**src/rtl/calc_pkg.sv**
```systemverilog
// ---------------------------------------------------------------------------
// calc_pkg : opcodes and FSM state encoding for seq_calculator
// Rev 1.0
// ---------------------------------------------------------------------------
`default_nettype none

package calc_pkg;

  localparam logic [1:0] OPR_ADD = 2'b00;
  localparam logic [1:0] OPR_SUB = 2'b01;
  localparam logic [1:0] OPR_MUL = 2'b10;
  localparam logic [1:0] OPR_DIV = 2'b11;

  typedef enum logic [1:0] {
    ST_IDLE = 2'b00,
    ST_DIV  = 2'b01,
    ST_DONE = 2'b10
  } calc_state_t;

endpackage

`default_nettype wire

```
**src/rtl/serial_divider.sv**
```systemverilog
// ---------------------------------------------------------------------------
// serial_divider : restoring divider, one quotient bit per cycle, MSB first
// Rev 1.0
// ---------------------------------------------------------------------------
`default_nettype none

module serial_divider #(
  parameter int WIDTH = 32
) (
  input  logic             clk,
  input  logic             rst,
  input  logic             start,
  input  logic [WIDTH-1:0] dividend,
  input  logic [WIDTH-1:0] divisor,
  output logic             done,
  output logic [WIDTH-1:0] quotient,
  output logic [WIDTH-1:0] remainder
);

  localparam int            C_CW   = $clog2(WIDTH);
  localparam logic [C_CW-1:0] C_LAST = C_CW'(WIDTH - 1);

  logic             r_busy;
  logic [C_CW-1:0]  r_cnt;
  logic [WIDTH-1:0] r_q;
  logic [WIDTH-1:0] r_r;
  logic [WIDTH-1:0] r_d;

  logic [WIDTH:0]   w_shift;
  logic [WIDTH:0]   w_diff;
  logic             w_fit;
  logic [WIDTH-1:0] w_r_next;
  logic [WIDTH-1:0] w_q_next;

  // Partial remainder stays below the divisor, so a borrow out of bit WIDTH
  // is exactly the "does not fit" condition.
  always_comb begin
    w_shift  = {r_r, r_q[WIDTH-1]};
    w_diff   = w_shift - {1'b0, r_d};
    w_fit    = ~w_diff[WIDTH];
    w_r_next = w_fit ? w_diff[WIDTH-1:0] : w_shift[WIDTH-1:0];
    w_q_next = {r_q[WIDTH-2:0], w_fit};
  end

  assign done      = r_busy && (r_cnt == C_LAST);
  assign quotient  = w_q_next;
  assign remainder = w_r_next;

  always_ff @(posedge clk) begin
    if (rst) begin
      r_busy <= 1'b0;
      r_cnt  <= '0;
      r_q    <= '0;
      r_r    <= '0;
      r_d    <= '0;
    end else if (start) begin
      r_busy <= 1'b1;
      r_cnt  <= '0;
      r_q    <= dividend;
      r_r    <= '0;
      r_d    <= divisor;
    end else if (r_busy) begin
      r_q   <= w_q_next;
      r_r   <= w_r_next;
      r_cnt <= r_cnt + 1'b1;
      if (done) r_busy <= 1'b0;
    end
  end

endmodule

`default_nettype wire

```
**src/rtl/seq_calculator.sv**
```systemverilog
// ---------------------------------------------------------------------------
// seq_calculator : handshaked add/sub/mul/div calculator with serial divider
// Rev 1.0
// ---------------------------------------------------------------------------
`default_nettype none

module seq_calculator
  import calc_pkg::*;
#(
  parameter int WIDTH = 32
) (
  input  logic               clk,
  input  logic               rst,
  input  logic               in_valid,
  output logic               in_ready,
  input  logic [WIDTH-1:0]   first_input_number,
  input  logic [WIDTH-1:0]   second_input_number,
  input  logic [1:0]         operation,
  output logic               out_valid,
  input  logic               out_ready,
  output logic [2*WIDTH-1:0] result,
  output logic               div_by_zero
);

  calc_state_t r_state;
  calc_state_t w_next;

  logic [2*WIDTH-1:0] r_result;
  logic               r_div_by_zero;
  logic               w_accept;
  logic               w_b_zero;
  logic               w_div_start;
  logic               w_div_done;
  logic [WIDTH-1:0]   w_quo;
  logic [WIDTH-1:0]   w_rem;
  logic [WIDTH:0]     w_sum;
  logic [WIDTH:0]     w_dif;
  logic [2*WIDTH-1:0] w_alu;

  assign in_ready    = (r_state == ST_IDLE) && !rst;
  assign w_accept    = in_valid && in_ready;
  assign w_b_zero    = (second_input_number == '0);
  assign w_div_start = w_accept && (operation == OPR_DIV) && !w_b_zero;
  assign out_valid   = (r_state == ST_DONE);
  assign result      = r_result;
  assign div_by_zero = r_div_by_zero;

  serial_divider #(.WIDTH(WIDTH)) u_div (
    .clk       (clk),
    .rst       (rst),
    .start     (w_div_start),
    .dividend  (first_input_number),
    .divisor   (second_input_number),
    .done      (w_div_done),
    .quotient  (w_quo),
    .remainder (w_rem)
  );

  always_ff @(posedge clk) begin
    if (rst) r_state <= ST_IDLE;
    else     r_state <= w_next;
  end

  always_comb begin
    w_next = r_state;
    case (r_state)
      ST_IDLE: if (w_accept) w_next = w_div_start ? ST_DIV : ST_DONE;
      ST_DIV:  if (w_div_done) w_next = ST_DONE;
      ST_DONE: if (out_ready) w_next = ST_IDLE;
      default: w_next = ST_IDLE;
    endcase
  end

  // Single-cycle operations; bit WIDTH of add/sub is carry/borrow.
  always_comb begin
    w_sum = {1'b0, first_input_number} + {1'b0, second_input_number};
    w_dif = {1'b0, first_input_number} - {1'b0, second_input_number};
    w_alu = '0;
    case (operation)
      OPR_ADD: w_alu = {{(WIDTH-1){1'b0}}, w_sum};
      OPR_SUB: w_alu = {{(WIDTH-1){1'b0}}, w_dif};
      OPR_MUL: w_alu = first_input_number * second_input_number;
      default: w_alu = {first_input_number, {WIDTH{1'b0}}};
    endcase
  end

  always_ff @(posedge clk) begin
    if (rst) begin
      r_result      <= '0;
      r_div_by_zero <= 1'b0;
    end else if (w_accept && !w_div_start) begin
      r_result      <= w_alu;
      r_div_by_zero <= (operation == OPR_DIV);
    end else if (w_div_done) begin
      r_result      <= {w_rem, w_quo};
      r_div_by_zero <= 1'b0;
    end
  end

endmodule

`default_nettype wire
```
**config.mk**
```make
export PLATFORM = ihp-sg13g2
export DESIGN_NAME = seq_calculator
export DESIGN_NICKNAME = d
export VERILOG_FILES = /design/src/rtl/calc_pkg.sv /design/src/rtl/serial_divider.sv /design/src/rtl/seq_calculator.sv
export SDC_FILE = /design/constraint.sdc
export NUM_CORES = 2
export LEC_CHECK = 0
export BUFFER_PORTS_ARGS = -buffer_cell sg13g2_buf_4
export CAP_MARGIN = 15
export CORE_UTILIZATION = 45
export DETAILED_ROUTE_END_ITERATION = 12
export GPL_TIMING_DRIVEN = 0
export PLACE_DENSITY_LB_ADDON = 0.3
export SLEW_MARGIN = 0
export SYNTH_ARGS = -nofsm -noshare
export SYNTH_HDL_FRONTEND = slang
export SYNTH_SLANG_ARGS = --single-unit
```
**constraint.sdc**
```tcl
create_clock -name clk -period 4.8 [get_ports clk]
set_input_delay 0.24 -clock clk [delete_from_list [all_inputs] [get_ports clk]]
set_output_delay 0.24 -clock clk [all_outputs]
set_load 0.1 [all_outputs]
```
# Word-level counts from Yosys, hierarchy flattened
# Cells that the tools add are included.
[op_classes]
n_addsub = 4
multipliers = 1
div = 0
n_lt_le_gt_ge = 0
eq_ne = 9
shifts = 0
mux = 16
bitwise = 1
reduce_logical = 16
[op_table]
columns = ["operator", "n"]
rows = [
  ["64-bit one-hot mux with 3 select lines", 1],
  ["64-bit 2-to-1 mux", 2],
  ["32-bit 2-to-1 mux", 3],
  ["32-bit by 32-bit multiplier with 64-bit output", 1],
  ["32-bit by 32-bit adder with 33-bit output", 1],
  ["32-bit by 32-bit subtractor with 33-bit output", 1],
  ["33-bit by 32-bit subtractor with 33-bit output", 1],
  ["32-bit zero test", 1],
  ["2-bit 2-to-1 mux", 4],
  ["2-bit equality test, second input constant", 3],
  ["1-bit logical AND", 6],
  ["2-bit one-hot mux with 3 select lines", 1],
  ["5-bit by 1-bit adder with 5-bit output, second input constant", 1],
  ["5-bit equality test, second input constant", 1],
  ["1-bit 2-to-1 mux", 5],
  ["2-bit by 1-bit equality test with 1-bit output, second input constant", 2],
  ["2-bit zero test", 2],
  ["2-bit by 1-bit != test with 1-bit output, second input constant", 2],
  ["2-bit nonzero test", 2],
  ["1-bit zero test", 3],
  ["3-bit AND reduction", 1],
  ["2-bit != test, second input constant", 1],
  ["2-bit OR reduction", 1],
  ["1-bit NOT", 1],
]
[totals]
regBits = 169
latchBits = 0
mem_bits_rw = 0
romBits = 0
output_inout_bits = 67
wordCells = 55
n_memories = 0

# Longest topological paths before layout
[logic_depth]
word_depth = 8
ltp_mapped = 45

# By module
# Synthesis repeated with hierarchy kept, for this count alone.
[hier_totals]
cells_unflattened = 9985
hier_area_um2 = 112524.4
[modules_own_cells]
columns = ["module", "n_inst", "cells_each", "area_each_um2"]
rows = [
  ["seq_calculator", 1, 9063, 99613.4],
  ["serial_divider", 1, 922, 12910.9],
]

# Worst setup path before layout
# OpenSTA, ideal clock, no wires.
[synth_timing]
path_type = "input -> register"
startpoint = "input port first_input_number[13]"
endpoint = "register r_result[60], in the netlist result[60]"
setup_ns = 0.126
arrival_time_ns = 4.523
t_required_ns = 4.674
setup_slack_ns = 0.151
cell_stages = 37
cell_sequence = "buf_2 > buf_8 > buf_8 > nand2_1 > xor2_1 > xnor2_1 > xor2_1 > xor2_1 > xnor2_1 > xnor2_1 > xor2_1 > xor2_1 > xnor2_1 > xnor2_1 > xnor2_1 > xnor2_1 > xnor2_1 > buf_8 > mux2_1 > a22oi_1 > buf_4 > nor3_1 > a221oi_1 > nor3_1 > a221oi_1 > nor2_2 > a221oi_1 > buf_2 > a21o_1 > nand2_1 > a22oi_1 > o21ai_1 > buf_2 > a21oi_2 > xnor2_1 > a221oi_1 > nor3_2"
[synth_between]
elab_chain_cells = 3
[synth_rtl]
columns = ["item", "line", "text"]
rows = [
  ["from (decl)", "seq_calculator.sv:16", "input logic [WIDTH-1:0] first_input_number,"],
  ["32-bit by 32-bit multiplier with 64-bit output", "seq_calculator.sv:82", "OPR_MUL: w_alu = first_input_number * second_input_number;"],
  ["64-bit one-hot mux with 3 select lines", "seq_calculator.sv:79", "case (operation)"],
  ["64-bit 2-to-1 mux", "seq_calculator.sv:91", "end else if (w_accept && !w_div_start) begin"],
  ["to (signal assigned)", "seq_calculator.sv:92", "r_result <= w_alu;"],
  ["to (signal assigned)", "seq_calculator.sv:95", "r_result <= {w_rem, w_quo};"],
  ["to (decl)", "seq_calculator.sv:28", "logic [2*WIDTH-1:0] r_result;"],
]
# No other way between the ends.
# A chain may end at the register's enable or synchronous reset.

# Worst setup path in the final report
[layout_timing]
startpoint = "input port first_input_number[1]"
endpoint = "register r_result[14], in the netlist result[14]"
[layout_between]
elab_chain_cells = 3
word_cells_on_any_way = 5
cone_classes = "add/sub (2); mul (1); mux (2)"
[layout_rtl]
columns = ["item", "line"]
rows = [
  ["32-bit by 32-bit multiplier with 64-bit output, or another cell as far along", "seq_calculator.sv:82"],
  ["64-bit one-hot mux with 3 select lines (*)", "seq_calculator.sv:79"],
  ["64-bit 2-to-1 mux (*)", "seq_calculator.sv:91"],
]
# Mark *: on every way between the ends. The rest lies on a longest branch, timed or not.

==> flow_metrics.env <==
export IMPL_r2r_slack_ns=-0.16
export IMPL_timing_fmax_ghz=0.1640
export IMPL_syn2layout_area_growth_pct=19.77
export IMPL_synth_seq_area_share_pct=7.605
export IMPL_fillers=14210
export IMPL_ys_flop_type="dfrbpq_1"
export IMPL_routed_wl_metal4_um=67380
export IMPL_violations="max-fanout violations, negative setup slack"
export IMPL_path_common_cell="buf_1"
export IMPL_path_class="in2reg"
export IMPL_crit_path_max_incr_delay_ns=0.21
export IMPL_numCtsBuffers=49
export IMPL_min_to="r_state[1]"
export IMPL_min_path_cells=4
export IMPL_hold_path_class="in2reg"
export IMPL_reg2regPathDepth=39
export IMPL_place_area_um2=114700
export IMPL_drc=0
export IMPL_final_area_um2=130400
export IMPL_postSynthCellCount=9881
export IMPL_start_util_pct=45.42
export IMPL_die_h_um=526.9
export IMPL_final_seq_area_um2=8279
export IMPL_synth_area_leader_cell="xnor2_1"
export IMPL_hp_start="out_ready"
export IMPL_grt_total_usage_pct=17.07
export IMPL_pre_cts_slack_ns=-3.567
export IMPL_timing_rr_start="u_div.r_q[31]"
export IMPL_setup_tns_ns=-32.15
export IMPL_r2r_end="result[37]"
export IMPL_finalSetupViolations=40
export IMPL_multi_input_area_um2=87070
export IMPL_period_share_pct=127.0
export IMPL_drive_above_1_share_pct=12.77
export IMPL_slew_headroom_pct=72.06
export IMPL_syn_area_um2=108900
export IMPL_dieWidth_um=526.9
export IMPL_vias_per_cell=6.661
export IMPL_cts_max_level=5
export IMPL_worst_pin_slew_ns=0.7006
export IMPL_rows=129
export IMPL_hold_viol=0
export IMPL_boundaryPins=137
export IMPL_clkTransAtPathRegs_ns=0.02
export IMPL_drv_slew=0
export IMPL_hpwl_um=323200
export IMPL_drt_iter0_drc=7374
export IMPL_dieArea_um2=277600
export IMPL_grt_max_degree=17
export IMPL_ctsHoldBuffers=0
export IMPL_core_region_area_um2=239700
export IMPL_cts_sinks=169
export IMPL_root_buffer="buf_16"
export IMPL_drt_pass1_iter_count=6
export IMPL_globalRouteOverflowTotal=0
export IMPL_gp_congestion=0.5643
export IMPL_wl_metal3_um=159700
export IMPL_rsz0062_at_grt="true"
export IMPL_netlist_cell_type_count=36
export IMPL_drv_fanout=1
export IMPL_finalNetCount=11530
export IMPL_routed_wl_um=390400
export IMPL_cp_max_fo=5
export IMPL_num_tap_cells=0
export IMPL_path_delay_family="buffers and inverters"
export IMPL_io_buffers=74
export IMPL_layout_setup_ws_ns=-1.296
export IMPL_worstPathArrival_ns=6.26
export IMPL_wirelength_metal2_um=154400
export IMPL_crit_slowest_cell="xnor2_1"
export IMPL_synth_warnings=1
export IMPL_status="complete, but fails checks"
export IMPL_worst_ep_required_time_ns=4.97
export IMPL_ys_ff_latch=169
export IMPL_via_count=76360
export IMPL_wire_per_inst_um=34.05
export IMPL_cts_tree="done"
export IMPL_netlist_area_leader_share_pct=20.57
export IMPL_fin_crit_ns=6.096
export IMPL_maxCapViolCount=0
export IMPL_postRouteAntennaNets=0
export IMPL_crit_buf_inv=44
export IMPL_cp_end_kind="flop"
export IMPL_synthTopCellsByArea="xnor2_1 (21%), nand2_1 (11%), dfrbpq_1 (7.6%)"
export IMPL_antenna_found_initial=4
export IMPL_grt_pass1_vias=67600
export IMPL_cts_path_max_buffers=3
export IMPL_clk_latency_ns=0.29
export IMPL_fin_hold_ws_ns=0.1880
export IMPL_cp_start_kind="input port"
export IMPL_grt_pass1_wl_um=536200
export IMPL_syn_area_per_cell_um2=11.02
export IMPL_clock_skew_ns=0.009298
-- how the worst max path moves through the flow --
stage | start | endpoint | cells after the start
3_5_place_dp | first_input_number[1] | result[60] | 45
5_1_grt | first_input_number[3] | result[14] | 66
6_report | first_input_number[1] | result[14] | 63
4_1_cts | second_input_number[6] | result[60] | 40
3_3_place_gp | second_input_number[0] | result[60] | 34
2_1_floorplan | first_input_number[13] | result[60] | 37
-- kinds of logic (layout without fill, tap and decap cells) --
logic type             after synthesis  count (layout)  share of synthesized area [%]
AND/OR/NAND/NOR                   4139            4139                          31.61
AO/OA/AOI/OAI                     2059            2059                          19.04
XOR/XNOR                          2020            2020                          26.94
buffers and inverters             1419            2832                          13.57
flip-flops                         169             169                          7.605
multiplexers                        74              74                          1.233
other                                1             171                       0.006667
-- layout make-up --
class | count | area share (%)
Timing Repair Buffer | 1377 | 11.99
Multi-Input combinational cell | 8292 | 66.78
Clock buffer | 49 | 1.705
Sequential cell | 169 | 6.349
Buffer | 1185 | 11.30
Tie cell | 169 | 0.9406
Inverter | 212 | 0.8919
Antenna cell | 2 | 0.008349
Clock inverter | 9 | 0.03757
-- repair_timing --
item	4_1_cts	5_1_grt
cloned	0	0
endpoints found under the hold margin	0	0
setup buffers	569	347
gates resized for setup	891	372
pin swaps	398	470
endpoints found under the setup margin	169	128
-- routing by layer --
| metal | global-route usage (%) | vias to the layer above | share of wire (%) |
|---|---|---|---|
| Metal4 | 5.850 | 608 | 17 |
| Metal2 | 36.89 | 34400 | 40 |
| Metal3 | 26.22 | 5948 | 41 |
| Metal5 | 0.7342 | - | 2.3 |
| Metal1 | - | 35400 | - |
-- per-stage QoR --
| stage | util [%] | instances |
|---|---|---|
| floorplan | - | 10050 |
| global placement | 46.38 | 10120 |
| detailed placement | 47.86 | 10610 |
| CTS | 52.45 | 11230 |
| global route | 54.40 | 11460 |
| finish | 54.40 | 11460 |
-- worst register-to-register path: cells and delay by family (launching register included) --
family	cells	stage delay, ns
xor gates and xnor gates	2	0.24
DFF	1	0.19
and+or+nand+nor	12	1.16
AOI/OAI and AO/OA	17	2.32
buffers and inverters	8	0.92
-- synthesized netlist by cell type (198+ instances only) --
cell / count
nand2_1: 1694
xnor2_1: 1543
o21ai_1: 868
nor2_1: 766
buf_1: 692
a21oi_1: 582
xor2_1: 477
and2_1: 281
a22oi_1: 237
or2_1: 235
a21o_1: 218
nor3_1: 215
nand4_1: 214
inv_1: 212
nand2b_1: 198
-- flip-flops by register name, summed over array words and instances (netlist names) --
register / count
div_by_zero: 1
u_div.r_cnt: 5
r_state: 2
u_div.r_q: 32
result: 64
u_div.r_r: 32
u_div.r_d: 32
u_div.r_busy: 1
-- placed cells by master (no fill, tap or decap), drive strengths merged, types with 198 or more instances in the layout --
| cell | count |
|---|---|
| buf | 2611 |
| nand2 | 1704 |
| xnor2 | 1543 |
| o21ai | 868 |
| nor2 | 769 |
| a21oi | 596 |
| xor2 | 477 |
| and2 | 281 |
| a22oi | 237 |
| or2 | 235 |
| nor3 | 222 |
| inv | 221 |
| a21o | 218 |
| nand4 | 214 |
| nand2b | 198 |
Power is left out: the tool's default activity adds up to more than one toggle a clock period on the data nets, which glitch-free logic cannot reach.
